<file path="src/rtl/v5c_config_pkg.sv">
// Shared types and constants for the Virtex-5 slave-serial configuration controller.
// Imported by the sequencer and its shifter.
package v5c_config_pkg;

    typedef enum logic [3:0] {
        ST_IDLE,
        ST_PROG,
        ST_WAIT_INIT_LO,
        ST_WAIT_INIT_HI,
        ST_LOAD,
        ST_SHIFT,
        ST_FLUSH,
        ST_DONE,
        ST_ERROR
    } state_t;

    localparam logic [1:0] ERR_NONE    = 2'd0;
    localparam logic [1:0] ERR_INIT_TO = 2'd1;
    localparam logic [1:0] ERR_CRC     = 2'd2;
    localparam logic [1:0] ERR_DONE    = 2'd3;

    localparam int BYTE_BITS = 8;

    function automatic logic is_busy(input state_t s);
        return !(s inside {ST_IDLE, ST_DONE, ST_ERROR});
    endfunction

endpackage

</file>
<file path="src/rtl/v5c_config_shifter.sv">
// Byte latch, bit counter and CCLK half-period divider.
// Serialises a byte MSB first, or free-runs CCLK with DIN high while flushing.
module v5c_config_shifter
    import v5c_config_pkg::*;
#(
    parameter int CLK_DIV = 2
) (
    input  logic       clk,
    input  logic       reset_n,
    input  logic       load,
    input  logic [7:0] data,
    input  logic       last_in,
    input  logic       shift_en,
    input  logic       flush_en,
    output logic       byte_done,
    output logic       period_done,
    output logic       last,
    output logic       cclk,
    output logic       din
);

    localparam int DW = (CLK_DIV > 1) ? $clog2(CLK_DIV) : 1;
    localparam logic [DW-1:0] DIV_LAST = DW'(CLK_DIV - 1);
    localparam logic [2:0] BIT_LAST = 3'(BYTE_BITS - 1);

    logic [DW-1:0] div_cnt;
    logic          phase;
    logic [2:0]    bit_cnt;
    logic [7:0]    sreg;
    logic          active;
    logic          half_end;

    assign active   = shift_en | flush_en;
    assign half_end = active && (div_cnt == DIV_LAST);

    // Divider/phase/bit counters; counters idle at zero so CCLK parks low.
    always_ff @(posedge clk or negedge reset_n) begin
        if (!reset_n) begin
            div_cnt <= '0;
            phase   <= 1'b0;
            bit_cnt <= '0;
            sreg    <= '0;
            last    <= 1'b0;
        end else if (load) begin
            sreg    <= data;
            last    <= last_in;
            div_cnt <= '0;
            phase   <= 1'b0;
            bit_cnt <= '0;
        end else if (!active) begin
            div_cnt <= '0;
            phase   <= 1'b0;
            bit_cnt <= '0;
        end else if (half_end) begin
            div_cnt <= '0;
            phase   <= ~phase;
            if (phase && shift_en) begin
                sreg    <= {sreg[6:0], 1'b0};
                bit_cnt <= bit_cnt + 1'b1;
            end
        end else begin
            div_cnt <= div_cnt + 1'b1;
        end
    end

    assign byte_done   = shift_en && half_end && phase && (bit_cnt == BIT_LAST);
    assign period_done = flush_en && half_end && phase;
    assign cclk        = active & phase;
    assign din         = flush_en | (shift_en & sreg[7]);

endmodule

</file>
<file path="src/rtl/v5c_config_ctrl.sv">
// Slave-serial configuration sequencer for the Virtex-5: PROG_B pulse,
// INIT_B handshake, byte serialisation and DONE wait.
module v5c_config_ctrl
    import v5c_config_pkg::*;
#(
    parameter int CLK_DIV      = 2,
    parameter int PROG_CYCLES  = 16,
    parameter int INIT_TIMEOUT = 65535,
    parameter int DONE_CLKS    = 1024,
    parameter int TIMER_W      = 16
) (
    input  logic       clk,
    input  logic       reset_n,
    input  logic       start,
    input  logic       abort,
    input  logic [7:0] data,
    input  logic       data_valid,
    input  logic       data_last,
    output logic       data_ready,
    output logic       v5c_prog_n,
    input  logic       v5c_init_n_o,
    input  logic       v5c_done,
    output logic       v5c_cclk_i,
    output logic       v5c_cclk_oe,
    output logic       v5c_din,
    output logic       busy,
    output logic       cfg_done,
    output logic       cfg_err,
    output logic [1:0] err_code
);

    localparam logic [TIMER_W-1:0] PROG_LAST = TIMER_W'(PROG_CYCLES - 1);
    localparam logic [TIMER_W-1:0] INIT_LAST = TIMER_W'(INIT_TIMEOUT - 1);
    localparam logic [TIMER_W-1:0] DONE_LAST = TIMER_W'(DONE_CLKS - 1);

    state_t             state_q;
    state_t             state_d;
    logic [TIMER_W-1:0] timer_q;
    logic [1:0]         err_q;
    logic [1:0]         err_d;
    logic [1:0]         init_sync;
    logic [1:0]         done_sync;
    logic               init_s;
    logic               done_s;
    logic               done_seen_q;
    logic               load;
    logic               shift_en;
    logic               flush_en;
    logic               byte_done;
    logic               period_done;
    logic               sh_last;

    // Two-flop synchronisers for the asynchronous INIT_B and DONE pins.
    always_ff @(posedge clk or negedge reset_n) begin
        if (!reset_n) begin
            init_sync <= 2'b11;
            done_sync <= 2'b00;
        end else begin
            init_sync <= {init_sync[0], v5c_init_n_o};
            done_sync <= {done_sync[0], v5c_done};
        end
    end

    assign init_s = init_sync[1];
    assign done_s = done_sync[1];

    // State and error-code registers.
    always_ff @(posedge clk or negedge reset_n) begin
        if (!reset_n) begin
            state_q <= ST_IDLE;
            err_q   <= ERR_NONE;
        end else begin
            state_q <= state_d;
            err_q   <= err_d;
        end
    end

    // Shared timer: restarts on every state change; counts CCLK periods in FLUSH.
    always_ff @(posedge clk or negedge reset_n) begin
        if (!reset_n) begin
            timer_q <= '0;
        end else if (state_d != state_q) begin
            timer_q <= '0;
        end else if (state_q == ST_FLUSH) begin
            if (period_done) begin
                timer_q <= timer_q + 1'b1;
            end
        end else if (is_busy(state_q)) begin
            timer_q <= timer_q + 1'b1;
        end
    end

    // Remember DONE seen mid-period so the running CCLK period can finish.
    always_ff @(posedge clk or negedge reset_n) begin
        if (!reset_n) begin
            done_seen_q <= 1'b0;
        end else if (state_q != ST_FLUSH) begin
            done_seen_q <= 1'b0;
        end else if (done_s) begin
            done_seen_q <= 1'b1;
        end
    end

    // Next-state and error-code selection; abort outranks everything.
    always_comb begin
        state_d = state_q;
        err_d   = err_q;
        load    = 1'b0;
        if (abort && is_busy(state_q)) begin
            state_d = ST_ERROR;
            err_d   = ERR_DONE;
        end else begin
            unique case (state_q)
                ST_IDLE, ST_DONE, ST_ERROR: begin
                    if (start) begin
                        state_d = ST_PROG;
                        err_d   = ERR_NONE;
                    end
                end
                ST_PROG: begin
                    if (timer_q == PROG_LAST) begin
                        state_d = ST_WAIT_INIT_LO;
                    end
                end
                ST_WAIT_INIT_LO: begin
                    if (!init_s) begin
                        state_d = ST_WAIT_INIT_HI;
                    end else if (timer_q == INIT_LAST) begin
                        state_d = ST_ERROR;
                        err_d   = ERR_INIT_TO;
                    end
                end
                ST_WAIT_INIT_HI: begin
                    if (init_s) begin
                        state_d = ST_LOAD;
                    end else if (timer_q == INIT_LAST) begin
                        state_d = ST_ERROR;
                        err_d   = ERR_INIT_TO;
                    end
                end
                ST_LOAD: begin
                    if (!init_s) begin
                        state_d = ST_ERROR;
                        err_d   = ERR_CRC;
                    end else if (data_valid) begin
                        load    = 1'b1;
                        state_d = ST_SHIFT;
                    end
                end
                ST_SHIFT: begin
                    if (!init_s) begin
                        state_d = ST_ERROR;
                        err_d   = ERR_CRC;
                    end else if (byte_done) begin
                        state_d = sh_last ? ST_FLUSH : ST_LOAD;
                    end
                end
                ST_FLUSH: begin
                    if (!init_s) begin
                        state_d = ST_ERROR;
                        err_d   = ERR_CRC;
                    end else if (period_done) begin
                        if (done_seen_q || done_s) begin
                            state_d = ST_DONE;
                        end else if (timer_q == DONE_LAST) begin
                            state_d = ST_ERROR;
                            err_d   = ERR_DONE;
                        end
                    end
                end
                default: begin
                    state_d = ST_IDLE;
                end
            endcase
        end
    end

    assign shift_en = (state_q == ST_SHIFT);
    assign flush_en = (state_q == ST_FLUSH);

    v5c_config_shifter #(
        .CLK_DIV(CLK_DIV)
    ) u_shifter (
        .clk        (clk),
        .reset_n    (reset_n),
        .load       (load),
        .data       (data),
        .last_in    (data_last),
        .shift_en   (shift_en),
        .flush_en   (flush_en),
        .byte_done  (byte_done),
        .period_done(period_done),
        .last       (sh_last),
        .cclk       (v5c_cclk_i),
        .din        (v5c_din)
    );

    assign v5c_prog_n  = (state_q != ST_PROG);
    assign v5c_cclk_oe = state_q inside {ST_LOAD, ST_SHIFT, ST_FLUSH};
    assign data_ready  = (state_q == ST_LOAD);
    assign busy        = is_busy(state_q);
    assign cfg_done    = (state_q == ST_DONE);
    assign cfg_err     = (state_q == ST_ERROR);
    assign err_code    = err_q;

endmodule

</file>
<file path="config.mk">
export PLATFORM = ihp-sg13g2
export DESIGN_NAME = v5c_config_ctrl
export DESIGN_NICKNAME = d
export VERILOG_FILES = /design/src/rtl/v5c_config_pkg.sv /design/src/rtl/v5c_config_shifter.sv /design/src/rtl/v5c_config_ctrl.sv
export SDC_FILE = /design/constraint.sdc
export NUM_CORES = 1
export LEC_CHECK = 0
export ABC_AREA = 1
export BUFFER_PORTS_ARGS = -buffer_cell sg13g2_buf_4
export CAP_MARGIN = 20
export CORE_UTILIZATION = 55
export CTS_BUF_LIST = sg13g2_buf_4 sg13g2_buf_8 sg13g2_buf_16
export CTS_CLUSTER_DIAMETER = 30
export DETAILED_ROUTE_END_ITERATION = 10
export PLACE_DENSITY = 0.77
export SLEW_MARGIN = 20
export SYNTH_ARGS = -nofsm -noshare
export SYNTH_HDL_FRONTEND = slang
export SYNTH_SLANG_ARGS = --single-unit
export TNS_END_PERCENT = 50
</file>
<file path="constraint.sdc">
create_clock -name clk -period 4 [get_ports clk]
set_clock_uncertainty 0.15 [all_clocks]
set_input_delay 0 -clock clk [delete_from_list [all_inputs] [get_ports clk]]
set_output_delay 0 -clock clk [all_outputs]
set_load 0.1 [all_outputs]
</file>
==> results summary <==
The clock group share of total power is approximately 15%. The depth of the worst register-to-register path came out at 10. The top cell types in the final layout, fill and taps aside, are 60 x sg13g2_nand2_1, 52 x sg13g2_nor2_1, 42 x sg13g2_inv_1, 41 x sg13g2_dfrbpq_1, 34 x sg13g2_buf_4. The final antenna diode count is 0. The wire length of the first global-routing pass came out at 12100 um. The peak per-stage delay on the critical path is 0.40 ns.

The timing-limited maximum frequency is 495 MHz. Of the total power, the share spent switching nets is 32.8%. Entering global routing, the biggest net connects 9 pins. The final cycle utilization of the critical path is between 50 and 60%. The number of buffers created by CTS came out at 9.

At the pin with the least slew margin, the transition time is 0.232 ns. The worst setup path is captured at a register. The final net count came out at 384. The total internal power is approximately 820 uW. For the worst setup path, the data arrival time is 1.98 ns. The max-fanout violation count is 0. The headroom to the max-slew limit is 90.7%.

The flow ran to the end, and the final reports show no timing, DRC or antenna violations. The count of cell instances traversed by the critical path came out at 10. TritonCTS built the clock tree. The post-route core utilization came out at 69.4%.

Counting distinct cell types in the post-synthesis netlist gives 25. The site row count is 22. The switching power of the nets came out at around 400 uW. The signal on the critical path passes through nand2_2 -> inv_2 -> nand2_2 -> nand2_2 -> nor2b_1 -> nor2_1 -> nand2_1 -> dlygate4sd3_1 -> o21ai_1 -> dlygate4sd3_1. The initial detailed-routing violation count is 101. The worst hold slack across all endpoints came out at 0.0318 ns. The sequential cell area fraction in the yosys report came out at 47.5%. After detailed placement, the design holds a cell count of 342. The number of well-tap cells placed came out at 0. The startpoint class of the critical path is a register. The max capacitance violation total came out at 0. Compared with the post-synthesis result, the final layout area differs by 19.2%. The net count after synthesis came out at 327.

The number of levels in the clock H-tree is 3. The library cell appearing most often on the critical path is sg13g2_nand2_2. The register bit total from synthesis came out at 41. The number of antenna violations at the first check in global routing came out at 0. The iteration count of the initial detailed-routing pass is 4.

The die height came out at 123 um. The clock reaches the later pin of the worst-skew pair after roughly 0.23 ns. The hold violation total from the final report came to 0. In this run the worst hold path is classified as input port to register. Setup repair after global routing left no endpoint under its margin. The number of top-level pins is 26. The setup TNS came out at 0 ns. Ranked by total cell area, the synthesized netlist is headed by sg13g2_dfrbpq_1 48%, sg13g2_nand2_1 10%, sg13g2_nor2_1 8.9%. The root buffer cell chosen for the clock tree is sg13g2_buf_4. The leakage power is 0.160 uW. The cell depth of the worst hold path came out at 6.

The average wire length per cell after detail routing came out at 19.4 um. The core area came out at 7260 um2. In this run the remaining antenna-violating nets after routing total 0.

On the critical path the largest part of the delay comes from buffers and inverters. For this configuration, the core starts out at a cell density of 58.2%. The worst-case vdd ir drop is 7290 uV. The post-cts gate resize count is 0. The final weighted congestion of routability-driven global placement is 0.460. The total power divided by cell area came out at about 240 nW/um2. Across all layers, the routed design uses 2109 vias. The worst slack at placement came out at 2.11 ns. In this run the worst path has a maximum fanout of 8. The synthesized instance count is 311. The critical-path cell with the highest stage delay is sg13g2_dlygate4sd3_1. The number of sinks handled by clock tree synthesis is 41.

The number of warnings printed during yosys synthesis is 1. Summing every instance area after synthesis gives ~4200 um2. The largest total area in the synthesized netlist belongs to sg13g2_dfrbpq_1. The number of buffers and inverters on the critical path is 3. The die outline area came out at 15000 um2. Setup violations remaining at the end of the flow were counted as 0. The logic gate share of total power came out at 33.1%.

Across every metal layer, demand over resource in global routing totals ~6.9%. The share of final-layout standard cells stronger than drive strength 1 is 16.9%. The average cell area after synthesis is 13.6 um2. The clock period could shrink to roughly 2.0 ns. The synthesized design devotes to its leading area cell type between 40 and 50% of total area. The quantity of hold-fixing buffers added after cts is 15. The final routed wirelength across all metal layers is about 7200 um. The half-perimeter wire length of the detailed placement result is between 5000 and 6000 um.

After global routing the overflow that remains totals 0. The required arrival time at the worst endpoint is 3.96 ns. The part of the total power dissipated in sequential elements is 51.8%. The most common cell after layout, fill and taps aside is sg13g2_nand2_1. The least setup slack across all paths after layout came out at 1.98 ns. The final-report max-slew violation count is 0. From left edge to right edge, the die measures 123 um.

Using the TritonRoute via totals, the vias-per-cell ratio works out to 5.65. The final cell count without fillers came out at 373. After clock tree synthesis, the clock-pin slew on the worst setup and hold paths is about 0.050 ns.

The number of DRC violations after detailed routing came out at 0. Port buffering added 25 buffers. The number of post-CTS setup repair buffers came out at 0. Counting along the longest clock path gives a buffer depth of 2.

The number of global-route vias before repair was between 2000 and 2500. The critical path in this run is classified as register to register.
cells by family after synthesis:
| group | after synthesis | synth area share (%) |
|---|---|---|
| simple gates | 191 | 38.0 |
| xor+xnor | 2 | 0.687 |
| compound gates | 33 | 7.34 |
| flops | 41 | 47.5 |
| buf+inv | 44 | 6.40 |
synthesized netlist by cell type:
| cell type | instances |
|---|---|
| sg13g2_inv_2 | 5 |
| sg13g2_nand2_1 | 60 |
| sg13g2_dfrbpq_1 | 41 |
| sg13g2_and2_1 | 1 |
| sg13g2_nor4_1 | 2 |
| sg13g2_nor3_1 | 17 |
| sg13g2_nor2b_1 | 14 |
| sg13g2_nor3_2 | 3 |
| sg13g2_nand2_2 | 8 |
| sg13g2_nand2b_1 | 2 |
| sg13g2_nor2_2 | 10 |
| sg13g2_nor2_1 | 52 |
| sg13g2_a21oi_1 | 11 |
| sg13g2_buf_1 | 1 |
| sg13g2_nand3b_1 | 2 |
| sg13g2_inv_4 | 2 |
| sg13g2_and3_1 | 1 |
| sg13g2_inv_1 | 35 |
| sg13g2_xnor2_1 | 2 |
| sg13g2_nor2b_2 | 1 |
| sg13g2_a22oi_1 | 6 |
| sg13g2_buf_4 | 1 |
| sg13g2_nand3_1 | 15 |
| sg13g2_nand4_1 | 3 |
| sg13g2_o21ai_1 | 16 |
final cells by class:
type / instances / area, um2
inverter: 42 / 249
clock inverter: 7 / 38.1
sequential: 41 / 2010
multi-input combinational: 226 / 1950
timing repair buffer: 48 / 666
fill: 397 / 2230
clock buffer: 9 / 131
power groups by stage:
stage	clock network, uW	logic, uW	registers (uW)
5_1_grt	203	447	638
3_3_place_gp	0	393	642
3_5_place_dp	0	394	642
6_report	185	406	635
4_1_cts	188	407	635
2_1_floorplan	0	267	669
per-stage QoR:
| step | total power [uW] | instance area (um2) |
|---|---|---|
| after floorplan | 937 | 4230 |
| after global placement | 1030 | 4620 |
| after detailed placement | 1040 | 4620 |
| after CTS | 1230 | 5040 |
| after global routing | 1290 | 5040 |
| final | 1230 | 5040 |
final timing paths:
kind,from,end,slack (ns)
max in group asynchronous,reset_n,u_shifter.last,2.98
worst max register to register,state_q[1],u_shifter.last,1.98
worst min-delay path,start,state_q[3],0.03
min in group asynchronous,reset_n,timer_q[10],0.21
worst max-delay path,state_q[1],u_shifter.last,1.98
worst min register to register,done_sync[0],done_sync[1],0.05
worst reg2reg max path: stages, from the launching register on:
cell                  delay [ns]
sg13g2_dfrbpq_1             0.29
sg13g2_nand2_2              0.12
sg13g2_inv_2                0.05
sg13g2_nand2_2              0.05
sg13g2_nand2_2              0.08
sg13g2_nor2b_1              0.10
sg13g2_nor2_1               0.17
sg13g2_nand2_1              0.08
sg13g2_dlygate4sd3_1        0.40
sg13g2_o21ai_1              0.04
sg13g2_dlygate4sd3_1        0.38
metal layers:
metal   wire (um)  share of wire, %  global-route usage [%]  up-vias
Metal5          6             0.083                       0        -
Metal3       3030                42                    10.5       21
Metal4         83               1.1                       0        2
Metal1          -                 -                       -     1144
Metal2       4110                57                    18.1      942
state kept, by name (all words and copies together), names as in the netlist:
| signal | count |
|---|---|
| err_code | 2 |
| done_seen_q | 1 |
| timer_q | 16 |
| u_shifter.last | 1 |
| u_shifter.sreg | 8 |
| state_q | 4 |
| done_sync | 2 |
| u_shifter.div_cnt | 1 |
| u_shifter.bit_cnt | 3 |
| u_shifter.phase | 1 |
| init_sync | 2 |
Power figures use the tool's default switching activity.
